`src/rtl/button_pio_pkg.sv`:
```
// Shared constants for the button PIO: register word addresses and
// the debounce counter sizing helper.
package button_pio_pkg;

  localparam logic [1:0] REG_DATA = 2'd0;
  localparam logic [1:0] REG_MASK = 2'd1;
  localparam logic [1:0] REG_ECAP = 2'd2;
  localparam logic [1:0] REG_ESEL = 2'd3;

  // Counter only has to reach DEBOUNCE_CYCLES-1; keep at least one bit.
  function automatic int cnt_width(input int n);
    return ($clog2(n) < 1) ? 1 : $clog2(n);
  endfunction

endpackage

```
`src/rtl/button_debounce.sv`:
```
// One button channel: optional inversion, 2-flop synchroniser, debounce
// counter and the accepted level plus its one-cycle-delayed copy.
module button_debounce
  import button_pio_pkg::*;
#(
  parameter int DEBOUNCE_CYCLES = 50000,
  parameter bit ACTIVE_LOW      = 1'b1
) (
  input  logic clk,
  input  logic reset,
  input  logic raw,
  output logic stable,
  output logic stable_d
);

  localparam int CW = cnt_width(DEBOUNCE_CYCLES);
  localparam logic [CW-1:0] CNT_LAST = CW'(DEBOUNCE_CYCLES - 1);

  logic          level;
  logic          sync1;
  logic          s;
  logic [CW-1:0] cnt;

  assign level = ACTIVE_LOW ? ~raw : raw;

  // A new level is accepted only after DEBOUNCE_CYCLES consecutive
  // disagreeing samples; any agreeing sample restarts the count.
  always_ff @(posedge clk or posedge reset) begin
    if (reset) begin
      sync1    <= 1'b0;
      s        <= 1'b0;
      cnt      <= '0;
      stable   <= 1'b0;
      stable_d <= 1'b0;
    end else begin
      sync1    <= level;
      s        <= sync1;
      stable_d <= stable;
      if (s == stable) begin
        cnt <= '0;
      end else if (cnt == CNT_LAST) begin
        stable <= s;
        cnt    <= '0;
      end else begin
        cnt <= cnt + 1'b1;
      end
    end
  end

endmodule

```
`src/rtl/button_pio_irq.sv`:
```
// Avalon-MM button/key PIO with per-channel debounce, selectable edge
// capture (sticky, write-1-to-clear) and a maskable level interrupt.
module button_pio_irq
  import button_pio_pkg::*;
#(
  parameter int N_CH            = 4,
  parameter int DEBOUNCE_CYCLES = 50000,
  parameter bit ACTIVE_LOW      = 1'b1
) (
  input  logic            clk,
  input  logic            reset,
  input  logic [N_CH-1:0] btn_in,
  input  logic [1:0]      avs_address,
  input  logic            avs_read,
  input  logic            avs_write,
  input  logic [31:0]     avs_writedata,
  output logic [31:0]     avs_readdata,
  output logic            irq
);

  logic [N_CH-1:0] stable;
  logic [N_CH-1:0] stable_d;
  logic [N_CH-1:0] rise;
  logic [N_CH-1:0] fall;
  logic [N_CH-1:0] ev;
  logic [N_CH-1:0] irq_mask;
  logic [N_CH-1:0] edge_cap;
  logic [N_CH-1:0] edge_sel;
  logic [N_CH-1:0] wdata;
  logic [N_CH-1:0] w1c;
  logic [31:0]     rd_mux;
  logic            unused_wdata;

  for (genvar i = 0; i < N_CH; i++) begin : g_ch
    button_debounce #(
      .DEBOUNCE_CYCLES(DEBOUNCE_CYCLES),
      .ACTIVE_LOW     (ACTIVE_LOW)
    ) u_deb (
      .clk     (clk),
      .reset   (reset),
      .raw     (btn_in[i]),
      .stable  (stable[i]),
      .stable_d(stable_d[i])
    );
  end

  assign rise  = stable & ~stable_d;
  assign fall  = ~stable & stable_d;
  assign ev    = (edge_sel & fall) | (~edge_sel & rise);
  assign wdata = avs_writedata[N_CH-1:0];
  assign w1c   = (avs_write && avs_address == REG_ECAP) ? wdata : '0;
  assign unused_wdata = ^avs_writedata;

  always_comb begin
    rd_mux = '0;
    case (avs_address)
      REG_DATA: rd_mux = 32'(stable);
      REG_MASK: rd_mux = 32'(irq_mask);
      REG_ECAP: rd_mux = 32'(edge_cap);
      REG_ESEL: rd_mux = 32'(edge_sel);
      default:  rd_mux = '0;
    endcase
  end

  // Capture is applied after the clear so a same-cycle event is never lost.
  always_ff @(posedge clk or posedge reset) begin
    if (reset) begin
      irq_mask     <= '0;
      edge_cap     <= '0;
      edge_sel     <= '0;
      avs_readdata <= '0;
      irq          <= 1'b0;
    end else begin
      edge_cap <= (edge_cap & ~w1c) | ev;
      if (avs_write && avs_address == REG_MASK) irq_mask <= wdata;
      if (avs_write && avs_address == REG_ESEL) edge_sel <= wdata;
      if (avs_read) avs_readdata <= rd_mux;
      irq <= |(edge_cap & irq_mask);
    end
  end

endmodule

```
`config.mk`:
```
export PLATFORM = asap7
export DESIGN_NAME = button_pio_irq
export DESIGN_NICKNAME = d
export VERILOG_FILES = /design/src/rtl/button_pio_pkg.sv /design/src/rtl/button_debounce.sv /design/src/rtl/button_pio_irq.sv
export SDC_FILE = /design/constraint.sdc
export NUM_CORES = 1
export LEC_CHECK = 0
export BUFFER_PORTS_ARGS = -buffer_cell BUFx2_ASAP7_75t_R
export CORE_MARGIN = 0.5
export CORE_UTILIZATION = 45
export CORNER = TC
export DETAILED_ROUTE_END_ITERATION = 16
export PLACE_DENSITY = 0.67
export SYNTH_ARGS = -nofsm -noshare
export SYNTH_HDL_FRONTEND = slang
export SYNTH_SLANG_ARGS = --single-unit
```
`constraint.sdc`:
```
# times in ps, capacitances in fF
create_clock -name clk -period 380 [get_ports clk]
set_input_delay 19 -clock clk [delete_from_list [all_inputs] [get_ports clk]]
set_output_delay 19 -clock clk [all_outputs]
set_load 2 [all_outputs]
```
==> flow_metrics.env, run 1 <==
export IMPL_htreeDepth=3
export IMPL_failed_checks="hold timing"
export IMPL_outcome="finished, violations left"
export IMPL_leakage_nw=51.4
export IMPL_finalPower_uw=456
export IMPL_maxCapViolCount=0
export IMPL_synth_area_um2=72.6
export IMPL_critPathMaxFanout=8
export IMPL_p_per_area_nw_per_um2=5510
export IMPL_dr_pass1_iters=4
export IMPL_p_sw_share_pct=32.3
export IMPL_period_share_pct=78.9
export IMPL_yosysTopAreaCellShare_pct=50.7
export IMPL_crit_family="simple AND/OR/NAND/NOR gates"
export IMPL_final_layout_size_suffix_gt1_share_pct=22.5
export IMPL_antennaDiodeCount=0
export IMPL_ys_dominant_reg_cell="DFFASRHQNx1"
export IMPL_start_util_pct=46.2
export IMPL_clockBufferDepth=2
export IMPL_setup_tns_final_ps=0
export IMPL_die_h_um=13.7
export IMPL_p_clk_share_pct=39.3
export IMPL_peakVddDrop_v=0.00202
export IMPL_fin_ws_ps=80.3
export IMPL_synth_seq_area_share_pct=50.7
export IMPL_grt_overflow_total=0
export IMPL_cts_sinks=97
export IMPL_worstPathArrival_ps=352
export IMPL_critPathSlowestCell="DFFASRHQNx1"
export IMPL_dpl_hpwl_um=788
export IMPL_via_per_inst=6.57
export IMPL_gr_usage_all_layers_pct=7.71
export IMPL_cts_root_buf="BUFx4"
export IMPL_wl_per_cell_um=1.59
export IMPL_drc=0
export IMPL_numPortBuffers=18
export IMPL_worst_path_buf_inv=0
export IMPL_placed_area_um2=78.7
export IMPL_core_area_um2=157
export IMPL_path_clk_slew_ps=28
export IMPL_worst_pin_slew_ps=176
export IMPL_rsz0062_at_grt="false"
export IMPL_syn_area_per_cell_um2=0.149
export IMPL_grt_pass1_wl_um=1940
export IMPL_max_stage_delay_ps=82
export IMPL_dp_slack_ps=83.9
export IMPL_cts_resized=0
export IMPL_finalMaxSlewViolations=0
export IMPL_synth_area_top_cells="DFFASRHQNx1, NAND2x1, OR4x1"
export IMPL_setup_violations=0
export IMPL_synthCells=488
export IMPL_vias=4752
export IMPL_fin_skew_ps=5.36
export IMPL_detail_route_iter0_violations=93
export IMPL_seq_power_share_pct=46.6
export IMPL_routed_wl_um=1150
export IMPL_hold_viol_final=2
export IMPL_min_path_type="in -> async"
export IMPL_slew_headroom_pct=44.9
export IMPL_ys_ff_latch=97
export IMPL_nFillCells=834
export IMPL_cp_cell_sequence="OR5x1 > OR5x1 > XOR2x2 > AND3x2"
export IMPL_cts_tree="done"
export IMPL_io_pins=75
export IMPL_grt_max_degree=54
export IMPL_fin_util_pct=52.8
export IMPL_cts_buffers=9
export IMPL_required_ps=433
export IMPL_ys_types=30
export IMPL_hold_ws_ps=-1.33
export IMPL_power_frac_comb_pct=14.0
export IMPL_row_count=46
export IMPL_fmax_mhz=3340
export IMPL_fp_dieArea_um2=188
export IMPL_fin_nets=668
export IMPL_yosys_warnings=1
export IMPL_place_congestion=0.511
export IMPL_ant_nets=0
export IMPL_p_switching_uw=147
export IMPL_post_cts_setup_buffers=0
export IMPL_cp_end_kind="flop"
export IMPL_final_area_um2=82.8
export IMPL_startpoint_type="flop"
export IMPL_insertion_delay_ps=67
export IMPL_regToRegSetupSlack_ps=80
export IMPL_die_x_um=13.7
export IMPL_synthToLayoutAreaGrowth_pct=14.1
export IMPL_intPower_uw=309
export IMPL_min_period_ps=300
export IMPL_cpMostUsedCell="OR5x1"
export IMPL_grt_pass1_vias=4366
export IMPL_setup_worst_path_class="reg -> reg"
export IMPL_cts_hold_buf=31
export IMPL_async_flop_share_pct=100
export IMPL_yosys_area_top_type="DFFASRHQNx1"
-- power groups by stage --
stage          registers [mW]  logic (mW)  clock network [mW]
2_1_floorplan           0.218      0.0543                   0
4_1_cts                 0.213      0.0636               0.184
5_1_grt                 0.214      0.0681               0.193
6_report                0.213      0.0641               0.180
3_3_place_gp            0.219      0.0572                   0
3_5_place_dp            0.219      0.0575                   0
-- logic make-up (layout without fill, tap and decap cells) --
kind of cell	count (synthesis)	after routing	synth area share, %
AO/OA/AOI/OAI	62	62	10.3
buffers and inverters	102	122	8.06
AND/OR/NAND/NOR	208	208	27.0
XOR/XNOR	17	17	3.80
flip-flops	97	97	50.7
other	2	125	0.121
-- state kept, by name, indices dropped and copies added, names as in the netlist --
| name | cells |
|---|---|
| avs_readdata | 4 |
| edge_cap | 4 |
| edge_sel | 4 |
| g_ch.u_deb.cnt | 64 |
| g_ch.u_deb.s | 4 |
| g_ch.u_deb.stable | 4 |
| g_ch.u_deb.stable_d | 4 |
| g_ch.u_deb.sync1 | 4 |
| irq | 1 |
| irq_mask | 4 |
-- layout make-up --
class	count	area [µm²]	share of cell area, %
sequential	97	36.8	44.4
multi-input combinational	287	29.9	36.1
tie	125	5.47	6.60
timing repair buffer	50	3.72	4.49
tap	92	2.68	3.24
inverter	56	2.48	2.99
clock buffer	13	1.57	1.90
clock inverter	3	0.248	0.299
-- through the flow --
stage	cells	hold slack, ps
6_report	723	-1.33
5_1_grt	723	0.570
4_1_cts	723	1.38
3_5_place_dp	676	28.6
3_3_place_gp	676	28.7
2_1_floorplan	611	12.7
-- layout by cell type (no fill, tap or decap), types with 14 or more instances in the layout --
cell type / n
TIELOx1: 28
OAI21x1: 21
AND4x1: 19
BUFx2: 50
AND3x1: 34
OR3x1: 18
OR4x1: 33
DFFASRHQNx1: 97
TIEHIx1: 97
INVx1: 55
NAND2x1: 40
AND2x2: 25
OR5x1: 14
-- worst reg2reg max path, delay by kind of cell, from the launching register on --
family | cells | stage delay (ps)
xor+xnor | 1 | 40
simple gates | 3 | 164
flops | 1 | 82
-- final timing paths --
kind,startpoint,end,cells after the start
max,g_ch[0].u_deb.cnt[0]$_DFF_PP0_,g_ch[0].u_deb.cnt[9]$_DFF_PP0_,4
min in group clk,avs_address[0],avs_readdata[1]$_DFFE_PP0P_,4
min,reset,g_ch[3].u_deb.sync1$_DFF_PP0_,3
max reg2reg,g_ch[0].u_deb.cnt[0]$_DFF_PP0_,g_ch[0].u_deb.cnt[9]$_DFF_PP0_,4
min reg2reg,g_ch[2].u_deb.sync1$_DFF_PP0_,g_ch[2].u_deb.s$_DFF_PP0_,1
max in group asynchronous,reset,g_ch[2].u_deb.cnt[0]$_DFF_PP0_,4
-- routing by layer --
metal	vias up	GRT usage, %	wire length, µm
M4	31	1.79	69
M5	0	2.98	34
M2	2713	18.2	473
M7	-	0	0
M1	1810	-	-
M3	198	14.9	568
M6	0	0	0
-- cell usage after synthesis (all sizes together) (12+ instances only) --
cell / number
OAI21: 21
AND2: 25
OR5: 14
INV: 56
OR2: 13
NAND2: 40
AND4: 19
AOI21: 12
OR4: 33
DFFASRHQN: 97
XOR2: 13
OR3: 18
AND3: 35
BUF: 46
No activity file was read; power rests on OpenSTA's default activity.
==> run 2: changes to the inputs <==
--- a/config.mk
+++ b/config.mk
@@ -10,7 +10,7 @@
 export CORE_UTILIZATION = 45
 export CORNER = TC
 export DETAILED_ROUTE_END_ITERATION = 16
-export PLACE_DENSITY = 0.67
+export PLACE_DENSITY = 0.7
 export SYNTH_ARGS = -nofsm -noshare
 export SYNTH_HDL_FRONTEND = slang
 export SYNTH_SLANG_ARGS = --single-unit
==> constraint.sdc (replaced) <==
# times in ps, capacitances in fF
create_clock -name clk -period 240 [get_ports clk]
set_input_delay 12 -clock clk [delete_from_list [all_inputs] [get_ports clk]]
set_output_delay 12 -clock clk [all_outputs]
set_load 2 [all_outputs]
==> run 2 against run 1 <==
- the run ends with setup timing unresolved
- worst setup slack got worse by 100 ps
- largest power group unchanged
- routed wire length increased by 12%
- worst hold slack improved by 3.4 ps
- critical path type unchanged
==> flow_metrics.env, run 2 (synthesis results as in run 1) <==
export IMPL_rr_worst_depth=5
export IMPL_grt_pass1_wl_um=2180
export IMPL_dp_slack_ps=-22.4
export IMPL_period_share_pct=109
export IMPL_vias=5252
export IMPL_regMostFlops="g_ch.u_deb.cnt"
export IMPL_dr_pass1_iters=3
export IMPL_regToRegSetupSlack_ps=-22
export IMPL_failed_checks="setup timing"
export IMPL_fin_nets=768
export IMPL_wl_per_cell_um=1.57
export IMPL_crit_path_end="g_ch[0].u_deb.cnt[14]$_DFF_PP0_"
export IMPL_drt_m2_wl_um=503
export IMPL_crit_family="simple AND/OR/NAND/NOR gates"
export IMPL_routed_wl_um=1290
export IMPL_die_x_um=13.7
export IMPL_fin_ws_ps=-22.5
export IMPL_place_congestion=0.556
export IMPL_worstPathArrival_ps=311
export IMPL_largest_reg_flops=64
export IMPL_final_area_um2=92.1
export IMPL_setup_worst_path_class="reg -> reg"
export IMPL_max_stage_delay_ps=66
export IMPL_fin_util_pct=58.7
export IMPL_required_ps=288
export IMPL_r2r_end="g_ch[0].u_deb.cnt[14]$_DFF_PP0_"
export IMPL_fin_skew_ps=4.39
export IMPL_startpoint_type="flop"
export IMPL_hold_viol_final=0
export IMPL_die_h_um=13.7
export IMPL_via_per_inst=6.39
export IMPL_fp_dieArea_um2=188
export IMPL_insertion_delay_ps=66
export IMPL_cp_cell_sequence="OR5x1 > BUFx3 > OR4x1 > NAND2x1 > AND4x1"
export IMPL_p_per_area_nw_per_um2=7880
export IMPL_placed_area_um2=85.7
export IMPL_rsz0062_at_grt="true"
export IMPL_cts_sinks=97
export IMPL_grt_max_degree=39
export IMPL_cp_depth=5
export IMPL_numPortBuffers=18
export IMPL_dpl_hpwl_um=896
export IMPL_wl_m4_um=96
export IMPL_row_count=46
export IMPL_final_layout_size_suffix_gt1_share_pct=34.0
export IMPL_path_clk_slew_ps=29
export IMPL_fmax_mhz=3810
export IMPL_ant_nets=0
export IMPL_leakage_nw=72.2
export IMPL_timing_rr_start="g_ch[0].u_deb.cnt[3]$_DFF_PP0_"
export IMPL_worst_pin_slew_ps=127
export IMPL_slew_headroom_pct=60.4
export IMPL_cp_end_kind="flop"
export IMPL_critPathMaxFanout=6
export IMPL_core_area_um2=157
export IMPL_gr_usage_all_layers_pct=8.63
export IMPL_worst_path_buf_inv=1
export IMPL_detail_route_iter0_violations=145
export IMPL_synthToLayoutAreaGrowth_pct=26.9
export IMPL_grt_pass1_vias=4941
export IMPL_antennaDiodeCount=0
export IMPL_clockBufferDepth=2
export IMPL_min_period_ps=262
export IMPL_finalMaxSlewViolations=0
export IMPL_wl_m3_um=657
export IMPL_cts_buffers=9
export IMPL_final_cell_mix="DFFASRHQNx1, TIEHIx1, BUFx3"
export IMPL_outcome="finished, violations left"
export IMPL_drc=0
export IMPL_cts_tree="done"
export IMPL_io_pins=75
export IMPL_cts_root_buf="BUFx4"
export IMPL_cp_startpoint="g_ch[0].u_deb.cnt[3]$_DFF_PP0_"
export IMPL_setup_violations=24
export IMPL_htreeDepth=3
export IMPL_maxCapViolCount=0
export IMPL_peakVddDrop_v=0.00317
export IMPL_min_path_type="in -> async"
export IMPL_finalPower_uw=726
export IMPL_hold_ws_ps=2.03
export IMPL_start_util_pct=46.2
export IMPL_critPathSlowestCell="DFFASRHQNx1"
export IMPL_grt_overflow_total=0
run 2: changes by cell type in the layout (fill, tap and decap cells not counted), sizes merged:
cell / previous run / this run
OR3: 18 / 19
BUF: 63 / 161
run 2: cell type report:
cell class / count / area, µm²
Tap cell: 92 / 2.68
Fill cell: 794 / 64.8
Clock buffer: 12 / 1.40
Inverter: 56 / 2.48
Sequential cell: 97 / 36.8
Clock inverter: 3 / 0.277
Multi-Input combinational cell: 288 / 30.2
Tie cell: 125 / 5.47
Timing Repair Buffer: 149 / 12.8
run 2: timing repair:
action	CTS	global route
pin swaps	34	22
setup endpoints to repair	36	41
hold buffers	33	2
gates cloned	0	1
setup buffers	11	11
hold endpoints to repair	56	4
resized for setup	9	3
run 2: worst min-delay path by stage:
| stage | slack [ps] | to | start |
|---|---|---|---|
| detailed placement | 22 | g_ch[2].u_deb.sync1$_DFF_PP0_ | btn_in[2] |
| CTS | 2 | edge_sel[2]$_DFFE_PP0P_ | avs_writedata[2] |
| floorplan | 6 | g_ch[0].u_deb.sync1$_DFF_PP0_ | btn_in[0] |
| finish | 2 | g_ch[3].u_deb.cnt[0]$_DFF_PP0_ | reset |
| global placement | 21 | g_ch[2].u_deb.sync1$_DFF_PP0_ | btn_in[2] |
| global route | 0.5 | irq_mask[0]$_DFFE_PP0P_ | avs_writedata[0] |
run 2: worst min-delay path: cells and delay by family:
family | cells | cell delay (ps)
buffers and inverters | 4 | 95
run 2: metal layers:
layer  track usage [%]  up-vias  share of wire, %
M5                2.76        0               2.4
M3                17.4      269                51
M7                   0        -                 0
M1                   -     2012                 -
M2                20.2     2925                39
M4                1.94       46               7.4
M6                   0        0                 0
run 2: power breakdown:
group	switching [mW]	internal, mW
clock	0.159	0.114
combinational	0.0650	0.0566
sequential	0.0144	0.317
run 2: per-stage QoR:
stage | instances | TNS [ps]
floorplan | 611 | -341
finish | 822 | -255
detailed placement | 753 | -326
global placement | 753 | -253
CTS | 811 | -213
global route | 822 | -405
==> run 3: changes to the inputs <==
--- a/config.mk
+++ b/config.mk
@@ -11,6 +11,8 @@
 export CORNER = TC
 export DETAILED_ROUTE_END_ITERATION = 16
 export PLACE_DENSITY = 0.7
+export SKIP_LAST_GASP = 1
+export SLEW_MARGIN = 20
 export SYNTH_ARGS = -nofsm -noshare
 export SYNTH_HDL_FRONTEND = slang
 export SYNTH_SLANG_ARGS = --single-unit
==> run 3 against run 2 <==
- the run still ends with setup timing unresolved
- worst hold slack better by 0.39 ps
- clock power about the same
- power about the same
- critical path type unchanged
==> flow_metrics.env, run 3 (synthesis results as in run 1) <==
export IMPL_outcome="finished, violations left"
export IMPL_failed_checks="setup timing"
export IMPL_largest_reg_flops=64
export IMPL_critPathMaxFanout=6
export IMPL_worstPathArrival_ps=311
export IMPL_fin_nets=768
export IMPL_cp_end_kind="flop"
export IMPL_finalPower_uw=726
export IMPL_clockBufferDepth=2
export IMPL_startpoint_type="flop"
export IMPL_setup_violations=26
export IMPL_grt_max_degree=39
export IMPL_final_layout_size_suffix_gt1_share_pct=34.0
export IMPL_die_x_um=13.7
export IMPL_gr_usage_all_layers_pct=8.62
export IMPL_drc=0
export IMPL_grt_pass1_vias=4945
export IMPL_rr_worst_depth=5
export IMPL_detail_route_iter0_violations=161
export IMPL_grt_pass1_wl_um=2180
export IMPL_rsz0062_at_grt="true"
export IMPL_hold_viol_final=0
export IMPL_start_util_pct=46.2
export IMPL_place_congestion=0.556
export IMPL_numPortBuffers=18
export IMPL_synthToLayoutAreaGrowth_pct=26.9
export IMPL_cts_tree="done"
export IMPL_antennaDiodeCount=0
export IMPL_dp_slack_ps=-22.4
export IMPL_die_h_um=13.7
export IMPL_instances_no_fill=822
export IMPL_slew_headroom_pct=60.2
export IMPL_htreeDepth=3
export IMPL_dp_cells=753
export IMPL_max_stage_delay_ps=67
export IMPL_final_area_um2=92.1
export IMPL_final_cell_mix="DFFASRHQNx1, TIEHIx1, BUFx3"
export IMPL_ant_nets=0
export IMPL_worst_pin_slew_ps=127
export IMPL_insertion_delay_ps=66
export IMPL_regToRegSetupSlack_ps=-23
export IMPL_leakage_nw=72.2
export IMPL_core_area_um2=157
export IMPL_fin_util_pct=58.7
export IMPL_required_ps=288
export IMPL_finalMaxSlewViolations=0
export IMPL_cts_buffers=9
export IMPL_setup_worst_path_class="reg -> reg"
export IMPL_cp_cell_sequence="OR5x1 > BUFx3 > OR4x1 > NAND2x1 > AND4x1"
export IMPL_cts_root_buf="BUFx4"
export IMPL_via_per_inst=6.42
export IMPL_path_clk_slew_ps=28
export IMPL_min_period_ps=263
export IMPL_fin_ws_ps=-23.0
export IMPL_grt_overflow_total=0
export IMPL_fp_dieArea_um2=188
export IMPL_regMostFlops="g_ch.u_deb.cnt"
export IMPL_dpl_hpwl_um=896
export IMPL_dr_pass1_iters=3
export IMPL_wl_per_cell_um=1.57
export IMPL_row_count=46
export IMPL_fin_skew_ps=4.21
export IMPL_maxCapViolCount=0
export IMPL_peakVddDrop_v=0.00317
export IMPL_routed_wl_um=1290
export IMPL_period_share_pct=110
export IMPL_min_path_type="in -> async"
export IMPL_fmax_mhz=3800
export IMPL_p_per_area_nw_per_um2=7880
export IMPL_placed_area_um2=85.7
export IMPL_timing_rr_start="g_ch[0].u_deb.cnt[3]$_DFF_PP0_"
export IMPL_critPathSlowestCell="DFFASRHQNx1"
export IMPL_cts_sinks=97
export IMPL_io_pins=75
export IMPL_vias=5279
export IMPL_r2r_end="g_ch[0].u_deb.cnt[14]$_DFF_PP0_"
run 3: report_power, final:
part	switching [mW]	total (mW)	leakage, nW	internal [mW]
Sequential	0.0145	0.332	14.7	0.317
Combinational	0.0650	0.122	55.4	0.0566
Clock	0.159	0.273	2.09	0.114
Total	0.238	0.726	72.2	0.488
run 3: final cells by class:
type                    instances  area (µm²)
clock buffers                  12        1.40
clock inverters                 3       0.277
fillers                       799        64.8
inverters                      56        2.48
multi-input cells             288        30.2
flip-flops and latches         97        36.8
well taps                      92        2.68
tie cells                     125        5.47
repair buffers                149        12.8
run 3: how the worst max path moves through the flow:
stage                                        start                               to
floorplan           g_ch[0].u_deb.cnt[4]$_DFF_PP0_   g_ch[0].u_deb.cnt[9]$_DFF_PP0_
global placement    g_ch[0].u_deb.cnt[4]$_DFF_PP0_   g_ch[0].u_deb.cnt[9]$_DFF_PP0_
detailed placement  g_ch[0].u_deb.cnt[3]$_DFF_PP0_   g_ch[0].u_deb.cnt[9]$_DFF_PP0_
CTS                 g_ch[0].u_deb.cnt[0]$_DFF_PP0_  g_ch[0].u_deb.cnt[14]$_DFF_PP0_
global route        g_ch[0].u_deb.cnt[3]$_DFF_PP0_  g_ch[0].u_deb.cnt[14]$_DFF_PP0_
finish              g_ch[0].u_deb.cnt[3]$_DFF_PP0_  g_ch[0].u_deb.cnt[14]$_DFF_PP0_
run 3: metrics by stage:
step | hold slack (ps) | setup TNS [ps]
finish | 2.41 | -258
global placement | 21.4 | -253
CTS | 1.66 | -214
global route | 0.491 | -407
detailed placement | 21.6 | -326
floorplan | 5.73 | -341
run 3: layer usage:
layer	vias up	share of wire [%]	track usage, %	wire length (µm)
M5	0	2.4	2.76	31
M4	46	7.1	1.94	92
M6	0	0	0	0
M7	-	0	0	0
M2	2972	39	20.1	505
M3	249	51	17.4	659
M1	2012	-	-	-
run 3: worst max-delay path: cells and delay by family, from the launching register on:
family | cells | cell delay [ps]
flops | 1 | 67
simple gates | 4 | 150
buf+inv | 1 | 28
run 3: what timing repair did:
item                                    CTS  global route
resized for setup                         8             4
pin swaps                                32            21
endpoints found under the hold margin    56             4
cloned                                    0             1
endpoints found under the setup margin   36            41
setup buffers                            11            11
hold buffers                             33             2
